$ cat src/rtl/ap_pkg.sv
// Shared definitions for the associative-processor host sequencer:
// operation/column/error codes, state encoding and default geometry.
package ap_pkg;

  function automatic int clogb2(input int value);
    int n;
    n = 0;
    for (int v = value; v > 0; v = v >> 1) n++;
    return n;
  endfunction

  localparam int AP_WORD_SIZE   = 8;
  localparam int AP_CELL_QUANT  = 512;
  localparam int AP_ADDR_W      = clogb2(AP_CELL_QUANT);
  localparam int AP_RD_LAT      = 2;
  localparam int AP_RUN_TIMEOUT = 255;

  localparam logic [2:0] AP_OR  = 3'd0;
  localparam logic [2:0] AP_XOR = 3'd1;
  localparam logic [2:0] AP_AND = 3'd2;
  localparam logic [2:0] AP_NOT = 3'd3;

  localparam logic [1:0] COL_A = 2'd0;
  localparam logic [1:0] COL_B = 2'd1;
  localparam logic [1:0] COL_C = 2'd2;

  localparam logic [1:0] ERR_NONE    = 2'd0;
  localparam logic [1:0] ERR_BAD_CMD = 2'd1;
  localparam logic [1:0] ERR_BAD_N   = 2'd2;
  localparam logic [1:0] ERR_TIMEOUT = 2'd3;

  typedef enum logic [3:0] {
    S_IDLE,
    S_CLR,
    S_LD_WAIT,
    S_WR_A,
    S_WR_B,
    S_WR_GAP,
    S_RUN,
    S_RD_ISSUE,
    S_RD_HOLD,
    S_DONE,
    S_ERR
  } state_t;

endpackage

$ cat src/rtl/ap_host_seq_if.sv
// Job request, operand/result streams, status and the AP register-style host port.
// The sequencer drives through the master modport; the system/AP side uses slave.
interface ap_host_seq_if
  import ap_pkg::*;
#(
  parameter int WORD_SIZE = AP_WORD_SIZE,
  parameter int ADDR_W    = AP_ADDR_W
) ();

  logic                   start;
  logic [2:0]             cmd;
  logic [ADDR_W-1:0]      n_cells;
  logic                   ld_valid;
  logic                   ld_ready;
  logic [2*WORD_SIZE-1:0] ld_data;
  logic                   res_valid;
  logic                   res_ready;
  logic [WORD_SIZE-1:0]   res_data;
  logic                   busy;
  logic                   done;
  logic                   err;
  logic [1:0]             err_code;

  logic                   ap_rst;
  logic                   ap_mode;
  logic [2:0]             ap_cmd;
  logic [ADDR_W-1:0]      ap_addr;
  logic [WORD_SIZE-1:0]   ap_data_in;
  logic [1:0]             ap_sel_col;
  logic                   ap_sel_internal_col;
  logic                   ap_write_en;
  logic                   ap_read_en;
  logic [WORD_SIZE-1:0]   ap_data_out;
  logic                   ap_state_irq;

  modport master (
    input  start, cmd, n_cells, ld_valid, ld_data, res_ready, ap_data_out, ap_state_irq,
    output ld_ready, res_valid, res_data, busy, done, err, err_code,
           ap_rst, ap_mode, ap_cmd, ap_addr, ap_data_in, ap_sel_col,
           ap_sel_internal_col, ap_write_en, ap_read_en
  );

  modport slave (
    output start, cmd, n_cells, ld_valid, ld_data, res_ready, ap_data_out, ap_state_irq,
    input  ld_ready, res_valid, res_data, busy, done, err, err_code,
           ap_rst, ap_mode, ap_cmd, ap_addr, ap_data_in, ap_sel_col,
           ap_sel_internal_col, ap_write_en, ap_read_en
  );

endinterface

$ cat src/rtl/ap_host_seq.sv
// Host-side job sequencer: clear AP, load A/B columns, run the op, stream column C out.
//   state      | meaning
//   IDLE       | wait for start, validate job
//   CLR        | ap_rst high for 2 cycles
//   LD_WAIT    | ld_ready high, wait for operand pair
//   WR_A       | write A to column A, 2 cycles
//   WR_B       | write B to column B, 2 cycles
//   WR_GAP     | 1 idle cycle, next cell or RUN
//   RUN        | ap_mode high, wait for irq or timeout
//   RD_ISSUE   | read column C, RD_LAT+1 cycles
//   RD_HOLD    | res_valid high until res_ready
//   DONE       | done pulse
//   ERR        | err set, ap_rst pulse
module ap_host_seq
  import ap_pkg::*;
#(
  parameter int WORD_SIZE   = AP_WORD_SIZE,
  parameter int CELL_QUANT  = AP_CELL_QUANT,
  parameter int ADDR_W      = clogb2(CELL_QUANT),
  parameter int RD_LAT      = AP_RD_LAT,
  parameter int RUN_TIMEOUT = AP_RUN_TIMEOUT
) (
  input  logic          CLK100MHZ,
  input  logic          rst_n,
  ap_host_seq_if.master bus
);

  localparam int HOLD_W = (clogb2(RD_LAT) > 1) ? clogb2(RD_LAT) : 1;
  localparam int RUN_W  = (clogb2(RUN_TIMEOUT) > 1) ? clogb2(RUN_TIMEOUT) : 1;
  localparam logic [HOLD_W-1:0] HOLD_TWO = HOLD_W'(1);
  localparam logic [HOLD_W-1:0] HOLD_RD  = HOLD_W'(RD_LAT);
  localparam logic [RUN_W-1:0]  RUN_LAST = RUN_W'(RUN_TIMEOUT - 1);

  state_t                 state_q, state_d;
  logic [HOLD_W-1:0]      hold_q, hold_d;
  logic [ADDR_W-1:0]      idx_q, idx_d;
  logic [RUN_W-1:0]       run_q, run_d;
  logic [2:0]             cmd_q, cmd_d;
  logic [ADDR_W-1:0]      n_q, n_d;
  logic [WORD_SIZE-1:0]   a_q, a_d, b_q, b_d;
  logic [WORD_SIZE-1:0]   res_data_q, res_data_d;
  logic                   err_q, err_d;
  logic [1:0]             err_code_q, err_code_d;

  logic                   ld_ready_q, ld_ready_d;
  logic                   res_valid_q, res_valid_d;
  logic                   busy_q, busy_d;
  logic                   done_q, done_d;
  logic                   ap_rst_q, ap_rst_d;
  logic                   ap_mode_q, ap_mode_d;
  logic [2:0]             ap_cmd_q, ap_cmd_d;
  logic [ADDR_W-1:0]      ap_addr_q, ap_addr_d;
  logic [WORD_SIZE-1:0]   ap_data_in_q, ap_data_in_d;
  logic [1:0]             ap_sel_col_q, ap_sel_col_d;
  logic                   ap_write_en_q, ap_write_en_d;
  logic                   ap_read_en_q, ap_read_en_d;

  logic cmd_ok, n_bad, last_cell;

  assign cmd_ok    = bus.cmd inside {AP_OR, AP_XOR, AP_AND, AP_NOT};
  assign n_bad     = (bus.n_cells == '0) ||
                     ({1'b0, bus.n_cells} > (ADDR_W + 1)'(CELL_QUANT));
  assign last_cell = (idx_q == n_q - ADDR_W'(1));

  always_comb begin
    state_d    = state_q;
    hold_d     = hold_q;
    idx_d      = idx_q;
    run_d      = run_q;
    cmd_d      = cmd_q;
    n_d        = n_q;
    a_d        = a_q;
    b_d        = b_q;
    res_data_d = res_data_q;
    err_d      = err_q;
    err_code_d = err_code_q;

    case (state_q)
      S_IDLE: begin
        if (bus.start) begin
          cmd_d = bus.cmd;
          n_d   = bus.n_cells;
          idx_d = '0;
          run_d = '0;
          if (!cmd_ok) begin
            state_d    = S_ERR;
            err_code_d = ERR_BAD_CMD;
          end else if (n_bad) begin
            state_d    = S_ERR;
            err_code_d = ERR_BAD_N;
          end else begin
            state_d    = S_CLR;
            hold_d     = HOLD_TWO;
            err_d      = 1'b0;
            err_code_d = ERR_NONE;
          end
        end
      end
      S_CLR: begin
        idx_d = '0;
        if (hold_q == '0) state_d = S_LD_WAIT;
        else              hold_d  = hold_q - HOLD_W'(1);
      end
      S_LD_WAIT: begin
        if (bus.ld_valid && ld_ready_q) begin
          a_d     = bus.ld_data[WORD_SIZE-1:0];
          b_d     = bus.ld_data[2*WORD_SIZE-1:WORD_SIZE];
          state_d = S_WR_A;
          hold_d  = HOLD_TWO;
        end
      end
      S_WR_A: begin
        if (hold_q == '0) begin
          state_d = S_WR_B;
          hold_d  = HOLD_TWO;
        end else begin
          hold_d = hold_q - HOLD_W'(1);
        end
      end
      S_WR_B: begin
        if (hold_q == '0) state_d = S_WR_GAP;
        else              hold_d  = hold_q - HOLD_W'(1);
      end
      S_WR_GAP: begin
        if (last_cell) begin
          state_d = S_RUN;
          idx_d   = '0;
          run_d   = '0;
        end else begin
          state_d = S_LD_WAIT;
          idx_d   = idx_q + ADDR_W'(1);
        end
      end
      S_RUN: begin
        // irq wins over a timeout hitting in the same cycle
        if (bus.ap_state_irq) begin
          state_d = S_RD_ISSUE;
          hold_d  = HOLD_RD;
        end else if (run_q == RUN_LAST) begin
          state_d    = S_ERR;
          err_code_d = ERR_TIMEOUT;
        end else begin
          run_d = run_q + RUN_W'(1);
        end
      end
      S_RD_ISSUE: begin
        if (hold_q == '0) begin
          res_data_d = bus.ap_data_out;
          state_d    = S_RD_HOLD;
        end else begin
          hold_d = hold_q - HOLD_W'(1);
        end
      end
      S_RD_HOLD: begin
        if (bus.res_ready) begin
          if (last_cell) begin
            state_d = S_DONE;
          end else begin
            state_d = S_RD_ISSUE;
            hold_d  = HOLD_RD;
            idx_d   = idx_q + ADDR_W'(1);
          end
        end
      end
      S_DONE:  state_d = S_IDLE;
      S_ERR:   state_d = S_IDLE;
      default: state_d = S_IDLE;
    endcase

    if (state_d == S_ERR) err_d = 1'b1;
  end

  // Outputs are decoded from the next state so they register in step with it.
  always_comb begin
    ld_ready_d    = (state_d == S_LD_WAIT);
    res_valid_d   = (state_d == S_RD_HOLD);
    busy_d        = (state_d != S_IDLE);
    done_d        = (state_d == S_DONE);
    ap_rst_d      = (state_d == S_CLR) || (state_d == S_ERR);
    ap_mode_d     = 1'b0;
    ap_cmd_d      = '0;
    ap_addr_d     = '0;
    ap_data_in_d  = '0;
    ap_sel_col_d  = '0;
    ap_write_en_d = 1'b0;
    ap_read_en_d  = 1'b0;
    case (state_d)
      S_WR_A: begin
        ap_addr_d     = idx_d;
        ap_sel_col_d  = COL_A;
        ap_data_in_d  = a_d;
        ap_write_en_d = 1'b1;
      end
      S_WR_B: begin
        ap_addr_d     = idx_d;
        ap_sel_col_d  = COL_B;
        ap_data_in_d  = b_d;
        ap_write_en_d = 1'b1;
      end
      S_RUN: begin
        ap_mode_d = 1'b1;
        ap_cmd_d  = cmd_d;
      end
      S_RD_ISSUE: begin
        ap_addr_d    = idx_d;
        ap_sel_col_d = COL_C;
        ap_read_en_d = 1'b1;
      end
      default: ;
    endcase
  end

  always_ff @(posedge CLK100MHZ or negedge rst_n) begin
    if (!rst_n) begin
      state_q       <= S_IDLE;
      hold_q        <= '0;
      idx_q         <= '0;
      run_q         <= '0;
      cmd_q         <= '0;
      n_q           <= '0;
      a_q           <= '0;
      b_q           <= '0;
      res_data_q    <= '0;
      err_q         <= 1'b0;
      err_code_q    <= '0;
      ld_ready_q    <= 1'b0;
      res_valid_q   <= 1'b0;
      busy_q        <= 1'b0;
      done_q        <= 1'b0;
      ap_rst_q      <= 1'b0;
      ap_mode_q     <= 1'b0;
      ap_cmd_q      <= '0;
      ap_addr_q     <= '0;
      ap_data_in_q  <= '0;
      ap_sel_col_q  <= '0;
      ap_write_en_q <= 1'b0;
      ap_read_en_q  <= 1'b0;
    end else begin
      state_q       <= state_d;
      hold_q        <= hold_d;
      idx_q         <= idx_d;
      run_q         <= run_d;
      cmd_q         <= cmd_d;
      n_q           <= n_d;
      a_q           <= a_d;
      b_q           <= b_d;
      res_data_q    <= res_data_d;
      err_q         <= err_d;
      err_code_q    <= err_code_d;
      ld_ready_q    <= ld_ready_d;
      res_valid_q   <= res_valid_d;
      busy_q        <= busy_d;
      done_q        <= done_d;
      ap_rst_q      <= ap_rst_d;
      ap_mode_q     <= ap_mode_d;
      ap_cmd_q      <= ap_cmd_d;
      ap_addr_q     <= ap_addr_d;
      ap_data_in_q  <= ap_data_in_d;
      ap_sel_col_q  <= ap_sel_col_d;
      ap_write_en_q <= ap_write_en_d;
      ap_read_en_q  <= ap_read_en_d;
    end
  end

  assign bus.ld_ready            = ld_ready_q;
  assign bus.res_valid           = res_valid_q;
  assign bus.res_data            = res_data_q;
  assign bus.busy                = busy_q;
  assign bus.done                = done_q;
  assign bus.err                 = err_q;
  assign bus.err_code            = err_code_q;
  assign bus.ap_rst              = ap_rst_q;
  assign bus.ap_mode             = ap_mode_q;
  assign bus.ap_cmd              = ap_cmd_q;
  assign bus.ap_addr             = ap_addr_q;
  assign bus.ap_data_in          = ap_data_in_q;
  assign bus.ap_sel_col          = ap_sel_col_q;
  assign bus.ap_sel_internal_col = 1'b0;
  assign bus.ap_write_en         = ap_write_en_q;
  assign bus.ap_read_en          = ap_read_en_q;

endmodule

$ cat src/flat_wrapper.sv
// flat-port wrapper written by rule: the top's interface ports become plain ports
module ap_host_seq_flat import ap_pkg::*;
#(
  parameter int WORD_SIZE   = AP_WORD_SIZE,
  parameter int CELL_QUANT  = AP_CELL_QUANT,
  parameter int ADDR_W      = clogb2(CELL_QUANT),
  parameter int RD_LAT      = AP_RD_LAT,
  parameter int RUN_TIMEOUT = AP_RUN_TIMEOUT
)
  (CLK100MHZ, rst_n, bus_start, bus_cmd, bus_n_cells, bus_ld_valid, bus_ld_data, bus_res_ready, bus_ap_data_out, bus_ap_state_irq, bus_ld_ready, bus_res_valid, bus_res_data, bus_busy, bus_done, bus_err, bus_err_code, bus_ap_rst, bus_ap_mode, bus_ap_cmd, bus_ap_addr, bus_ap_data_in, bus_ap_sel_col, bus_ap_sel_internal_col, bus_ap_write_en, bus_ap_read_en);
  ap_host_seq_if #(.WORD_SIZE(WORD_SIZE), .ADDR_W(ADDR_W)) bus_i ();
  input  logic CLK100MHZ;
  input  logic rst_n;
  input wire logic [$bits(bus_i.start)-1:0] bus_start;
  input wire logic [$bits(bus_i.cmd)-1:0] bus_cmd;
  input wire logic [$bits(bus_i.n_cells)-1:0] bus_n_cells;
  input wire logic [$bits(bus_i.ld_valid)-1:0] bus_ld_valid;
  input wire logic [$bits(bus_i.ld_data)-1:0] bus_ld_data;
  input wire logic [$bits(bus_i.res_ready)-1:0] bus_res_ready;
  input wire logic [$bits(bus_i.ap_data_out)-1:0] bus_ap_data_out;
  input wire logic [$bits(bus_i.ap_state_irq)-1:0] bus_ap_state_irq;
  output wire logic [$bits(bus_i.ld_ready)-1:0] bus_ld_ready;
  output wire logic [$bits(bus_i.res_valid)-1:0] bus_res_valid;
  output wire logic [$bits(bus_i.res_data)-1:0] bus_res_data;
  output wire logic [$bits(bus_i.busy)-1:0] bus_busy;
  output wire logic [$bits(bus_i.done)-1:0] bus_done;
  output wire logic [$bits(bus_i.err)-1:0] bus_err;
  output wire logic [$bits(bus_i.err_code)-1:0] bus_err_code;
  output wire logic [$bits(bus_i.ap_rst)-1:0] bus_ap_rst;
  output wire logic [$bits(bus_i.ap_mode)-1:0] bus_ap_mode;
  output wire logic [$bits(bus_i.ap_cmd)-1:0] bus_ap_cmd;
  output wire logic [$bits(bus_i.ap_addr)-1:0] bus_ap_addr;
  output wire logic [$bits(bus_i.ap_data_in)-1:0] bus_ap_data_in;
  output wire logic [$bits(bus_i.ap_sel_col)-1:0] bus_ap_sel_col;
  output wire logic [$bits(bus_i.ap_sel_internal_col)-1:0] bus_ap_sel_internal_col;
  output wire logic [$bits(bus_i.ap_write_en)-1:0] bus_ap_write_en;
  output wire logic [$bits(bus_i.ap_read_en)-1:0] bus_ap_read_en;
  assign bus_i.start = bus_start;
  assign bus_i.cmd = bus_cmd;
  assign bus_i.n_cells = bus_n_cells;
  assign bus_i.ld_valid = bus_ld_valid;
  assign bus_i.ld_data = bus_ld_data;
  assign bus_i.res_ready = bus_res_ready;
  assign bus_i.ap_data_out = bus_ap_data_out;
  assign bus_i.ap_state_irq = bus_ap_state_irq;
  assign bus_ld_ready = bus_i.ld_ready;
  assign bus_res_valid = bus_i.res_valid;
  assign bus_res_data = bus_i.res_data;
  assign bus_busy = bus_i.busy;
  assign bus_done = bus_i.done;
  assign bus_err = bus_i.err;
  assign bus_err_code = bus_i.err_code;
  assign bus_ap_rst = bus_i.ap_rst;
  assign bus_ap_mode = bus_i.ap_mode;
  assign bus_ap_cmd = bus_i.ap_cmd;
  assign bus_ap_addr = bus_i.ap_addr;
  assign bus_ap_data_in = bus_i.ap_data_in;
  assign bus_ap_sel_col = bus_i.ap_sel_col;
  assign bus_ap_sel_internal_col = bus_i.ap_sel_internal_col;
  assign bus_ap_write_en = bus_i.ap_write_en;
  assign bus_ap_read_en = bus_i.ap_read_en;
  ap_host_seq #(.WORD_SIZE(WORD_SIZE), .CELL_QUANT(CELL_QUANT), .ADDR_W(ADDR_W), .RD_LAT(RD_LAT), .RUN_TIMEOUT(RUN_TIMEOUT)) u_core (.CLK100MHZ(CLK100MHZ), .rst_n(rst_n), .bus(bus_i));
endmodule
$ cat config.mk
export PLATFORM = ihp-sg13g2
export DESIGN_NAME = ap_host_seq_flat
export DESIGN_NICKNAME = d
export VERILOG_FILES = /design/src/rtl/ap_pkg.sv /design/src/rtl/ap_host_seq_if.sv /design/src/rtl/ap_host_seq.sv /design/src/flat_wrapper.sv
export SDC_FILE = /design/constraint.sdc
export NUM_CORES = 1
export LEC_CHECK = 0
export ABC_AREA = 1
export BUFFER_PORTS_ARGS = -buffer_cell sg13g2_buf_1
export CORE_ASPECT_RATIO = 0.9
export CORE_MARGIN = 30
export CORE_UTILIZATION = 55
export CTS_CLUSTER_SIZE = 8
export DETAILED_ROUTE_END_ITERATION = 10
export GPL_TIMING_DRIVEN = 0
export PLACE_DENSITY = 0.81
export SLEW_MARGIN = 15
export SYNTH_ARGS = -nofsm -noshare
export SYNTH_HDL_FRONTEND = slang
export SYNTH_SLANG_ARGS = --single-unit
$ cat constraint.sdc
create_clock -name CLK100MHZ -period 2.7 [get_ports CLK100MHZ]
set_input_delay 0.81 -clock CLK100MHZ [delete_from_list [all_inputs] [get_ports CLK100MHZ]]
set_output_delay 0.81 -clock CLK100MHZ [all_outputs]
set_load 0.03 [all_outputs]
### Word level (Yosys, flattened, before mapping)

Index checks and enable logic that the tools add are counted.

| word-level totals | value |
|---|---|
| bits in registers | 95 |
| input bits | 43 |
| output and inout bits | 43 |

| operators by class | value |
|---|---|
| $add $sub $neg | 4 |
| order comparisons | 1 |
| equality and inequality tests | 35 |
| muxes and demuxes | 58 |
| reductions and logical operators | 24 |

Operator list:

| cell | number |
|---|---|
| $mux 8 | 8 |
| $mux 10 | 5 |
| $mux 4 | 12 |
| $pmux 10 s4 | 1 |
| $pmux 4 s9 | 1 |
| $eq 4x3->1 const B | 7 |
| $mux 2 | 14 |
| $pmux 8 s3 | 1 |
| $ne 2x2->1 const B | 9 |
| $eq 4x2->1 const B | 4 |
| $eq 4x4->1 const B | 4 |
| $pmux 8 s2 | 1 |
| $mux 3 | 4 |
| $pmux 2 s6 | 1 |
| $add 10x1->10 const B | 1 |
| $eq 10x10->1 | 1 |
| $gt 10x10->1 const B | 1 |
| $logic_not 10->1 | 1 |
| $sub 10x1->10 const B | 1 |
| $reduce_and 9->1 | 1 |
| $add 8x1->8 const B | 1 |
| $eq 4x1->1 const B | 2 |
| $eq 8x8->1 const B | 1 |
| $mux 1 | 8 |
| 19 further kinds | 32 |

### Logic depth before layout (Yosys ltp)

Gate-level depths: netlist of the first run.

| depth | value |
|---|---|
| depth after elaboration | 9 |
| mapped depth | 20 |
| depth with buffers taken out | 19 |

### Worst setup path after synthesis of the first run

OpenSTA, ideal clock, no wires.

| timing path | value |
|---|---|
| path type | input-to-reg |
| start | input port bus_n_cells[1] |
| end | register u_core.ap_addr_q[0] (netlist: u_core.bus.ap_addr[0]) |
| setup time | 0.118 ns |
| arrival time | 2.035 ns |
| data required time | 2.582 ns |
| setup slack | 0.547 ns |
| stages | 15 |
| path buffers | 1 |
| path through | or4_1 nor3_1 nand2_1 nand2_1 nand2_1 nor2_1 inv_1 nand2_1 nand3_1 a21oi_2 nand2_2 nor2_2 nor3_2 buf_8 nor2b_2 |

| on the way | value |
|---|---|
| cells in the longest elaborated chain, start to end | 9 |
| elaborated cells between the ends (all ways) | 12 |
| classes of those cells | order compare (1); eq/ne (3); mux (5); reduce/logical (3) |

Ends and longest elaborated chain:

| what | RTL line | RTL |
|---|---|---|
| start, declared | flat_wrapper.sv:16 | `input wire logic [$bits(bus_i.n_cells)-1:0] bus_n_cells;` |
| $gt 10x10->1 or $logic_not 10->1 (tied branches) | ap_host_seq.sv:62, ap_host_seq.sv:61 |  |
| $logic_or 1x1->1 (*) | ap_host_seq.sv:61 | `assign n_bad = (bus.n_cells == '0) \|\|` |
| $mux 4 (*) | ap_host_seq.sv:88 | `end else if (n_bad) begin` |
| $mux 4 (*) | ap_host_seq.sv:85 | `if (!cmd_ok) begin` |
| $mux 4 (*) | ap_host_seq.sv:80 | `if (bus.start) begin` |
| $pmux 4 s9 (*) | ap_host_seq.sv:78 | `case (state_q)` |
| $eq 4x2->1 or $eq 4x3->1 (tied branches) | ap_host_seq.sv:187 | `case (state_d)` |
| $reduce_or 3->1 (no source line) (*) | n/a |  |
| $mux 10 (*) | ap_host_seq.sv:187 |  |
| net u_core.ap_addr_d[0] | ap_host_seq.sv:52 | `logic [ADDR_W-1:0] ap_addr_q, ap_addr_d;` |
| end signal, assigned | ap_host_seq.sv:257 | `ap_addr_q <= ap_addr_d;` |
| end, declared | ap_host_seq.sv:52 |  |

Mark *: on every way through the listed nets, which the timed path passes. The rest lies on a longest branch.
A chain may end at the register's enable or synchronous reset.

### Final worst setup path of the first run

| timing path | value |
|---|---|
| start | register u_core.state_q[2] |
| end | register u_core.ap_addr_q[3] (netlist: u_core.bus.ap_addr[3]) |

| on the way | value |
|---|---|
| elaborated cells between the ends (all ways) | 25 |
| classes of those cells | eq/ne (11); mux (12); reduce/logical (2) |

RTL lines:

| what | RTL line | RTL |
|---|---|---|
| start, declared | ap_host_seq.sv:34 | `state_t state_q, state_d;` |
| start signal, assigned | ap_host_seq.sv:239 | `state_q <= state_d;` |
| $eq 4x4->1, or another cell as far along | ap_host_seq.sv:78 |  |
| $pmux 4 s9 (*) | ap_host_seq.sv:78 |  |
| net u_core.state_d[0] | ap_host_seq.sv:34 |  |
| $eq 4x2->1 or $eq 4x3->1 (tied branches) | ap_host_seq.sv:187 |  |
| $reduce_or 3->1 (no source line) (*) | n/a |  |
| $mux 10 (*) | ap_host_seq.sv:187 |  |
| net u_core.ap_addr_d[3] | ap_host_seq.sv:52 |  |

Marks and branches as above.

==> results.toml, run 1 <==
[detailed_routing]
wirelength_um = 16100
drc = 0
dr_total_vias = 3585
wl_metal2_um = 9000
dr.pass1.iters = 4
initialDrtViolationCount = 188
postRouteAntennaNets = 0
wl_metal3_um = 6570
dr_wl_metal4_um = 497
drt-vias-per-instance = 5.94
wl_per_cell_um = 26.6

[pwr]
power-per-cell-area_mw_per_mm2 = 560
p_leak_uw = 0.366
irDropWorstVdd_v = 0.00421

[placed_design]
gp_congestion = 0.530
hpwl_um = 12900
place_ws_ns = -0.192
portBuffers = 84

[timing]
clock-skew-final_ns = 0.00544
setup_viol = 0
report.final.slew_viol_count = 0
rsz0062_at_grt = "no"
fin_ws_ns = 0.279
finalCritPeriodShare_pct = 89.7
layout_min_cycle_time_ns = 2.42
tightestPinTransition_ns = 0.243
max_freq_mhz = 413
fin_worst_hold_slack_ns = 0.292
hold_viol = 0
drv_fanout = 1
relSlewSlack_pct = 90.3

[die]
well_tap_count = 0
design.core.area_mm2 = 0.0144
boundaryPins = 86
die_y_um = 175
rows = 30
die_w_um = 188
initial_core_util_pct = 55.9
die_area_mm2 = 0.0328

[clock_tree]
tritoncts = "done"
cts_root_buf = "buf_4"
numClockSinks = 94
htreeDepth = 4
clkSlewWorstSetupHoldPaths_ns = 0.04
cts_max_path_buffers = 2
worst_skew_pair.late_latency_ns = 0.34
cts_buffers = 17
holdBufCountCts = 0

[global_route]
grt_pass1_vias = 3639
grt_max_degree = 17
grt_overflow = 0
antenna_found_initial = 0
grt_pass1_wl_um = 24700
grt.total_usage_pct = 6.62

[logic_synthesis]
ys_ff_latch = 94
ys_types = 34
synth_seq_area_share_pct = 57.1
synthesis.nets = 518
syn_area_per_cell_um2 = 17.0
syn_inst = 475
syn_area_mm2 = 0.00807
ys_warn_count = 1

[setup_path]
critPathArrivalTime_ns = 2.63
cp-start-kind = "flop"
cp_data_required_time_ns = 2.91
crit_fanout = 8
critical_path_class = "flop to flop"
end_kind = "flop"

[run]
drv_cap = 0

[finish]
antennaDiodeCount = 0
layout-drive-gt1-share_pct = 9.44
final_nets = 647
syn2layout_area_growth_pct = 15.0

[hold_path]
min_path_type = "flop to flop"

[status]
violations = "fanout limit"
outcome = "finished with violations"
-- state kept, by name, summed over array words and instances, names as in the netlist, 2 cells and up --
name	count
u_core.bus.ap_data_in	8
u_core.bus.ap_cmd	3
u_core.run_q	8
u_core.bus.ap_addr	10
u_core.state_q	4
u_core.hold_q	2
u_core.bus.err_code	2
u_core.b_q	8
u_core.n_q	10
u_core.cmd_q	3
u_core.bus.res_data	8
u_core.a_q	8
u_core.idx_q	10
-- layer usage --
layer   up-vias  GRT usage (%)  share of wire [%]
Metal5        -              0                  0
Metal4        0         0.0135                3.1
Metal3      100           9.73                 41
Metal2     1621           17.7                 56
Metal1     1864              -                  -
-- synthesized netlist by cell type, drive strengths merged --
cell	n	share of area (%)
buf	13	1.5
tielo	1	0.090
nand2	103	9.6
or4	1	0.18
xnor2	8	1.4
and3	2	0.31
nor2b	15	2.2
or2	1	0.11
a21oi	20	2.3
nand4	3	0.40
nand3b	4	0.63
o21ai	26	2.9
a22oi	3	0.40
nor3	17	2.3
nor2	52	4.9
dfrbpq	94	57
mux2	28	6.3
nand3	21	2.4
nand2b	1	0.11
inv	54	3.7
a21o	1	0.16
xor2	1	0.18
and2	3	0.34
nor4	2	0.27
or3	1	0.16
-- worst max-delay path, cell delays in order, from the launching register on --
cell      delay [ns]
dfrbpq_1        0.21
inv_2           0.05
nor2_2          0.06
inv_1           0.05
nor3_2          0.08
buf_2           0.11
buf_1           0.17
nand2_1         0.10
nand2_1         0.05
nand2_2         0.07
nor2_1          0.07
buf_4           0.11
buf_2           0.13
nor2b_1         0.17
nor3_2          0.08
inv_2           0.07
nand2_1         0.09
nor2_2          0.11
buf_2           0.16
nor3_2          0.06
buf_8           0.09
buf_2           0.14
nor2b_2         0.06
-- kinds of logic (layout without fill, tap and decap cells) --
logic type             after synthesis  in the layout  share of synthesized area [%]
buffers and inverters               67            196                           5.24
XOR/XNOR                             9              9                           1.62
multiplexers                        28             28                           6.30
flip-flops                          94             94                           57.1
other                                1              1                         0.0900
AND/OR/NAND/NOR                    226            226                           23.9
AO/OA/AOI/OAI                       50             50                           5.80
-- final timing paths --
path / start / cells past startpoint / slack [ns] / end
max: u_core.state_q[2] / 22 / 0.28 / u_core.bus.ap_addr[3]
min: u_core.bus.err / 2 / 0.29 / u_core.bus.err
max reg2reg: u_core.state_q[2] / 22 / 0.28 / u_core.bus.ap_addr[3]
min reg2reg: u_core.bus.err / 2 / 0.29 / u_core.bus.err
max in group asynchronous: rst_n / 5 / 1.09 / u_core.a_q[4]
min in group asynchronous: rst_n / 3 / 0.99 / u_core.run_q[6]
-- what timing repair did --
item / in CTS / in global routing
setup buffers: 0 / 0
gates resized for setup: 0 / 3
setup endpoints to repair: 0 / 8
-- layout make-up --
class	count	area, um^2
tie	1	7.26
inverter	54	299
buffer	13	123
fill	760	5150
clock inverter	2	10.9
sequential	94	4600
multi-input combinational	313	3030
timing repair buffer	110	804
clock buffer	17	392
-- stage by stage --
stage / cell area, um^2 / setup TNS (ns) / cells / utilization, % / power, uW
floorplan: 8070 / 0 / 475 / - / 3920
global placement: 8680 / -45.72 / 559 / 60.2 / 4290
detailed placement: 8870 / -1.44 / 585 / 61.5 / 4410
CTS: 9270 / 0 / 604 / 64.3 / 5210
global route: 9270 / 0 / 604 / 64.3 / 5450
finish: 9270 / 0 / 604 / 64.3 / 5200
-- cell usage in the layout, fill, tap and decap left out, drive strengths merged, types with 4 or more instances in the layout --
master,n
nand2,103
mux2,28
xnor2,8
dfrbpq,94
buf,140
nor2,52
o21ai,26
inv,56
nand3,21
nand3b,4
nor2b,15
a21oi,20
nor3,17
-- power breakdown --
part | switching [uW] | internal, uW | total (uW)
Sequential | 130 | 2540 | 2670
Combinational | 1090 | 656 | 1740
Clock | 331 | 449 | 780
Total | 1550 | 3650 | 5200
Note: power is estimated with default switching activity, not from simulation.
==> run 2: changes to the inputs <==
CTS_BUF_LIST = sg13g2_buf_8   (was unset)
SLEW_MARGIN = unset   (was 15)
==> run 2 against run 1 <==
Net effect: the run still ends with fanout limit unresolved; first-iteration DRC count grew 8.0%; wire length grew 0.14%; non-clock buffer count grew 2; register-to-register slack is essentially flat; combinational power is essentially flat; core utilization grew 0.16 points; fmax shrank 2.6%; global-route usage is essentially flat; clock power grew 1%; critical endpoint unchanged.
==> results.toml, run 2 (synthesis results as in run 1) <==
[status]
outcome = "finished with violations"
violations = "fanout limit"

[detailed_routing]
wl_metal2_um = 9010
dr_wl_metal4_um = 503
postRouteAntennaNets = 0
dr_total_vias = 3591
dr.pass1.iters = 4
wl_per_cell_um = 26.5
wl_metal3_um = 6550
initialDrtViolationCount = 203
drt-vias-per-instance = 5.93
drc = 0
wirelength_um = 16100

[finish]
final_common_cell = "buf_1"
syn2layout_area_growth_pct = 15.2
antennaDiodeCount = 0
layout-drive-gt1-share_pct = 9.41
design_area_mm2 = 0.00930
final_nets = 649
layout_common_cells = "buf_1, nand2_1, dfrbpq_1"

[clock_tree]
cts_root_buf = "buf_8"
clkSlewWorstSetupHoldPaths_ns = 0.03
tritoncts = "done"
cts_buffers = 17
worst_skew_pair.late_latency_ns = 0.23
htreeDepth = 4
numClockSinks = 94
cts_max_path_buffers = 2

[run]
drv_cap = 0

[die]
die_y_um = 175
design.core.area_mm2 = 0.0144
well_tap_count = 0
boundaryPins = 86
rows = 30
die_area_mm2 = 0.0328
initial_core_util_pct = 55.9
die_w_um = 188

[global_route]
grt_pass1_vias = 3636
grt_max_degree = 17
antenna_found_initial = 0
grt.total_usage_pct = 6.61
grt_overflow = 0
grt_pass1_wl_um = 24700

[setup_path]
critical_path_class = "input pin to flop"
rrSetupSlack_ns = 0.27
cp_data_required_time_ns = 2.80
end_kind = "flop"
critPathArrivalTime_ns = 2.59
cp-start-kind = "input pin"
crit_fanout = 8

[timing]
hold_viol = 0
clock-skew-final_ns = 0.00668
drv_fanout = 1
finalCritPeriodShare_pct = 92.0
layout_min_cycle_time_ns = 2.49
tightestPinTransition_ns = 0.243
report.final.slew_viol_count = 0
finalSetupTns_ns = 0
max_freq_mhz = 402
setup_viol = 0
fin_worst_hold_slack_ns = 0.291
relSlewSlack_pct = 90.3
rsz0062_at_grt = "no"

[pwr]
p_leak_uw = 0.366
power-per-cell-area_mw_per_mm2 = 561
irDropWorstVdd_v = 0.00383
finalPower_uw = 5220

[placed_design]
portBuffers = 84
hpwl_um = 12900
gp_congestion = 0.530
placed_cell_area_mm2 = 0.00887

[hold_path]
min_path_type = "flop to flop"
==> run 2: layout make-up <==
cell class / count / area (um^2)
buffer: 13 / 123
clock buffer: 17 / 401
clock inverter: 2 / 10.9
fill: 758 / 5130
inverter: 54 / 299
multi-input combinational: 313 / 3030
sequential: 94 / 4600
tie: 1 / 7.26
timing repair buffer: 112 / 818
==> run 2: through the flow <==
step | util, % | instances | worst slack (ns)
after floorplan | - | 475 | 0.547
after global placement | 60.2 | 559 | -0.500
after detailed placement | 61.5 | 585 | -0.192
after CTS | 64.3 | 604 | 0.0358
after global routing | 64.5 | 606 | 0.0421
final | 64.5 | 606 | 0.215
==> run 2: timing repair <==
item	in CTS	in global routing
hold buffers	0	0
setup endpoints to repair	0	8
resized for setup	0	3
hold endpoints to repair	0	0
setup buffers	0	2
==> run 2: routing by layer <==
layer / share of wire [%] / GRT usage, % / up-vias
Metal1: - / - / 1869
Metal2: 56 / 17.6 / 1619
Metal3: 41 / 9.73 / 101
Metal4: 3.1 / 0.0135 / 2
Metal5: 0.12 / 0 / -
==> run 2: path summary, 6_finish.rpt <==
kind                              startpoint                     to  cells past startpoint
max                           bus_n_cells[8]  u_core.bus.ap_addr[3]                     18
min                           u_core.bus.err         u_core.bus.err                      2
max reg2reg                u_core.state_q[2]  u_core.bus.ap_addr[3]                     22
min reg2reg                   u_core.bus.err         u_core.bus.err                      2
max in group asynchronous              rst_n          u_core.a_q[4]                      5
min in group asynchronous              rst_n        u_core.run_q[6]                      3
==> run 2: report_power, final <==
| part | total (uW) | switching, uW | internal, uW |
|---|---|---|---|
| Clock | 791 | 330 | 460 |
| Combinational | 1750 | 1090 | 660 |
| Sequential | 2670 | 129 | 2550 |
==> run 2: critical path, cell delays in order <==
cell and delay (ns):
buf_1 0.07, or4_1 0.20, nor3_1 0.14, nand2_1 0.07, nand2_1 0.04, nand2_1 0.07
nor2_1 0.09, inv_1 0.08, nand2_1 0.05, nand3_1 0.11, a21oi_2 0.13, nand2_2 0.09
nor2_2 0.10, buf_2 0.16, nor3_2 0.06, buf_8 0.09, buf_2 0.14, nor2b_2 0.06
==> run 3: changes to the inputs <==
clock period = 2.75 ns   (was 2.7 ns; I/O delays follow)
==> run 3 against run 2 <==
Net effect: the flow still finishes with violations (fanout limit); clock skew hardly changed; critical path depth stayed put; combinational power is 2% lower; sequential power is 1% lower; first-iteration DRC count is 1.5% higher.
==> results.toml, run 3 (synthesis results as in run 1) <==
[status]
outcome = "finished with violations"
violations = "fanout limit"

[finish]
layout_common_cells = "buf_1, nand2_1, dfrbpq_1"
antennaDiodeCount = 0
design_area_mm2 = 0.00928
layout-drive-gt1-share_pct = 9.44
syn2layout_area_growth_pct = 15.1
final_common_cell = "buf_1"
final_nets = 647
fillers = 759

[die]
die_area_mm2 = 0.0328
well_tap_count = 0
rows = 30
die_y_um = 175
boundaryPins = 86
die_w_um = 188
design.core.area_mm2 = 0.0144
initial_core_util_pct = 55.9

[setup_path]
critical_path_class = "input pin to flop"
cp_data_required_time_ns = 2.85
crit_fanout = 8
critPathArrivalTime_ns = 2.64
end_kind = "flop"
cp-start-kind = "input pin"

[clock_tree]
worst_skew_pair.late_latency_ns = 0.23
post-cts-setup-buffer-count = 0
clkSlewWorstSetupHoldPaths_ns = 0.03
cts_root_buf = "buf_8"
cts_max_path_buffers = 2
htreeDepth = 4
tritoncts = "done"
cts_buffers = 17
numClockSinks = 94

[detailed_routing]
wirelength_um = 16100
dr.pass1.iters = 4
drc = 0
wl_per_cell_um = 26.6
drt-vias-per-instance = 5.93
initialDrtViolationCount = 206
postRouteAntennaNets = 0
dr_total_vias = 3583

[run]
drv_cap = 0

[timing]
max_freq_mhz = 395
clock-skew-final_ns = 0.00661
setup_viol = 0
report.final.slew_viol_count = 0
tightestPinTransition_ns = 0.243
rsz0062_at_grt = "no"
fin_ws_ns = 0.217
drv_fanout = 1
fin_worst_hold_slack_ns = 0.291
relSlewSlack_pct = 90.3
layout_min_cycle_time_ns = 2.53
finalCritPeriodShare_pct = 92.1
hold_viol = 0

[global_route]
antenna_found_initial = 0
grt_pass1_vias = 3636
grt_max_degree = 17
grt_overflow = 0
grt_pass1_wl_um = 24700
grt.total_usage_pct = 6.61

[pwr]
p_leak_uw = 0.366
irDropWorstVdd_v = 0.00376
finalPower_uw = 5120
power-per-cell-area_mw_per_mm2 = 551

[placed_design]
hpwl_um = 12900
place_ws_ns = -0.157
portBuffers = 84
gp_congestion = 0.530
placed_cell_area_mm2 = 0.00887

[hold_path]
min_path_type = "flop to flop"
==> run 3: cell count changes in the layout (fill, tap and decap cells not counted), sizes merged <==
cell and delta:
buf -2
==> run 3: final timing paths <==
check / start / slack, ns / cells past startpoint / endpoint
max reg2reg: u_core.state_q[2] / 0.32 / 22 / u_core.bus.ap_addr[3]
min in group asynchronous: rst_n / 1.11 / 3 / u_core.run_q[6]
max: bus_n_cells[8] / 0.22 / 18 / u_core.bus.ap_addr[3]
min: u_core.bus.err / 0.29 / 2 / u_core.bus.err
min reg2reg: u_core.bus.err / 0.29 / 2 / u_core.bus.err
max in group asynchronous: rst_n / 1.02 / 5 / u_core.a_q[4]
==> run 3: critical path, stage by stage <==
cell	delay [ns]
buf_1	0.07
or4_1	0.20
nor3_1	0.14
nand2_1	0.08
nand2_1	0.04
nand2_1	0.07
nor2_1	0.09
inv_1	0.08
nand2_1	0.05
nand3_1	0.11
a21oi_2	0.16
nand2_2	0.10
nor2_2	0.11
buf_2	0.16
nor3_2	0.06
buf_8	0.09
buf_2	0.14
nor2b_2	0.06
==> run 3: stage by stage <==
step / util [%] / setup TNS (ns) / instances
after detailed placement: 61.5 / -1.16 / 585
after global placement: 60.2 / -42.43 / 559
after floorplan: - / 0 / 475
after CTS: 64.3 / 0 / 604
after global routing: 64.4 / 0 / 604
final: 64.4 / 0 / 604
==> run 3: repair_timing <==
action / CTS / global route
setup endpoints to repair: 0 / 8
gates resized for setup: 0 / 3
hold buffers: 0 / 0
==> run 3: metal layers <==
layer / GRT usage (%) / part of all wire (%) / vias up / routed length [um]
Metal5: 0 / 0.12 / - / 20
Metal4: 0.0135 / 3.1 / 2 / 493
Metal3: 9.73 / 41 / 94 / 6540
Metal2: 17.6 / 56 / 1622 / 9000
Metal1: - / - / 1865 / -
==> run 3: report_power, final <==
part / total [uW] / switching [uW] / internal, uW
Clock: 776 / 324 / 452
Sequential: 2630 / 127 / 2500
Combinational: 1710 / 1070 / 644
Total: 5120 / 1520 / 3590
==> run 3: cell type report <==
class	instances	area, um^2	share of cell area [%]
clock buffer	17	401	4.32
sequential	94	4600	49.6
buffer	13	123	1.33
clock inverter	2	10.9	0.117
tie	1	7.26	0.0782
multi-input combinational	313	3030	32.7
inverter	54	299	3.23
timing repair buffer	110	804	8.66
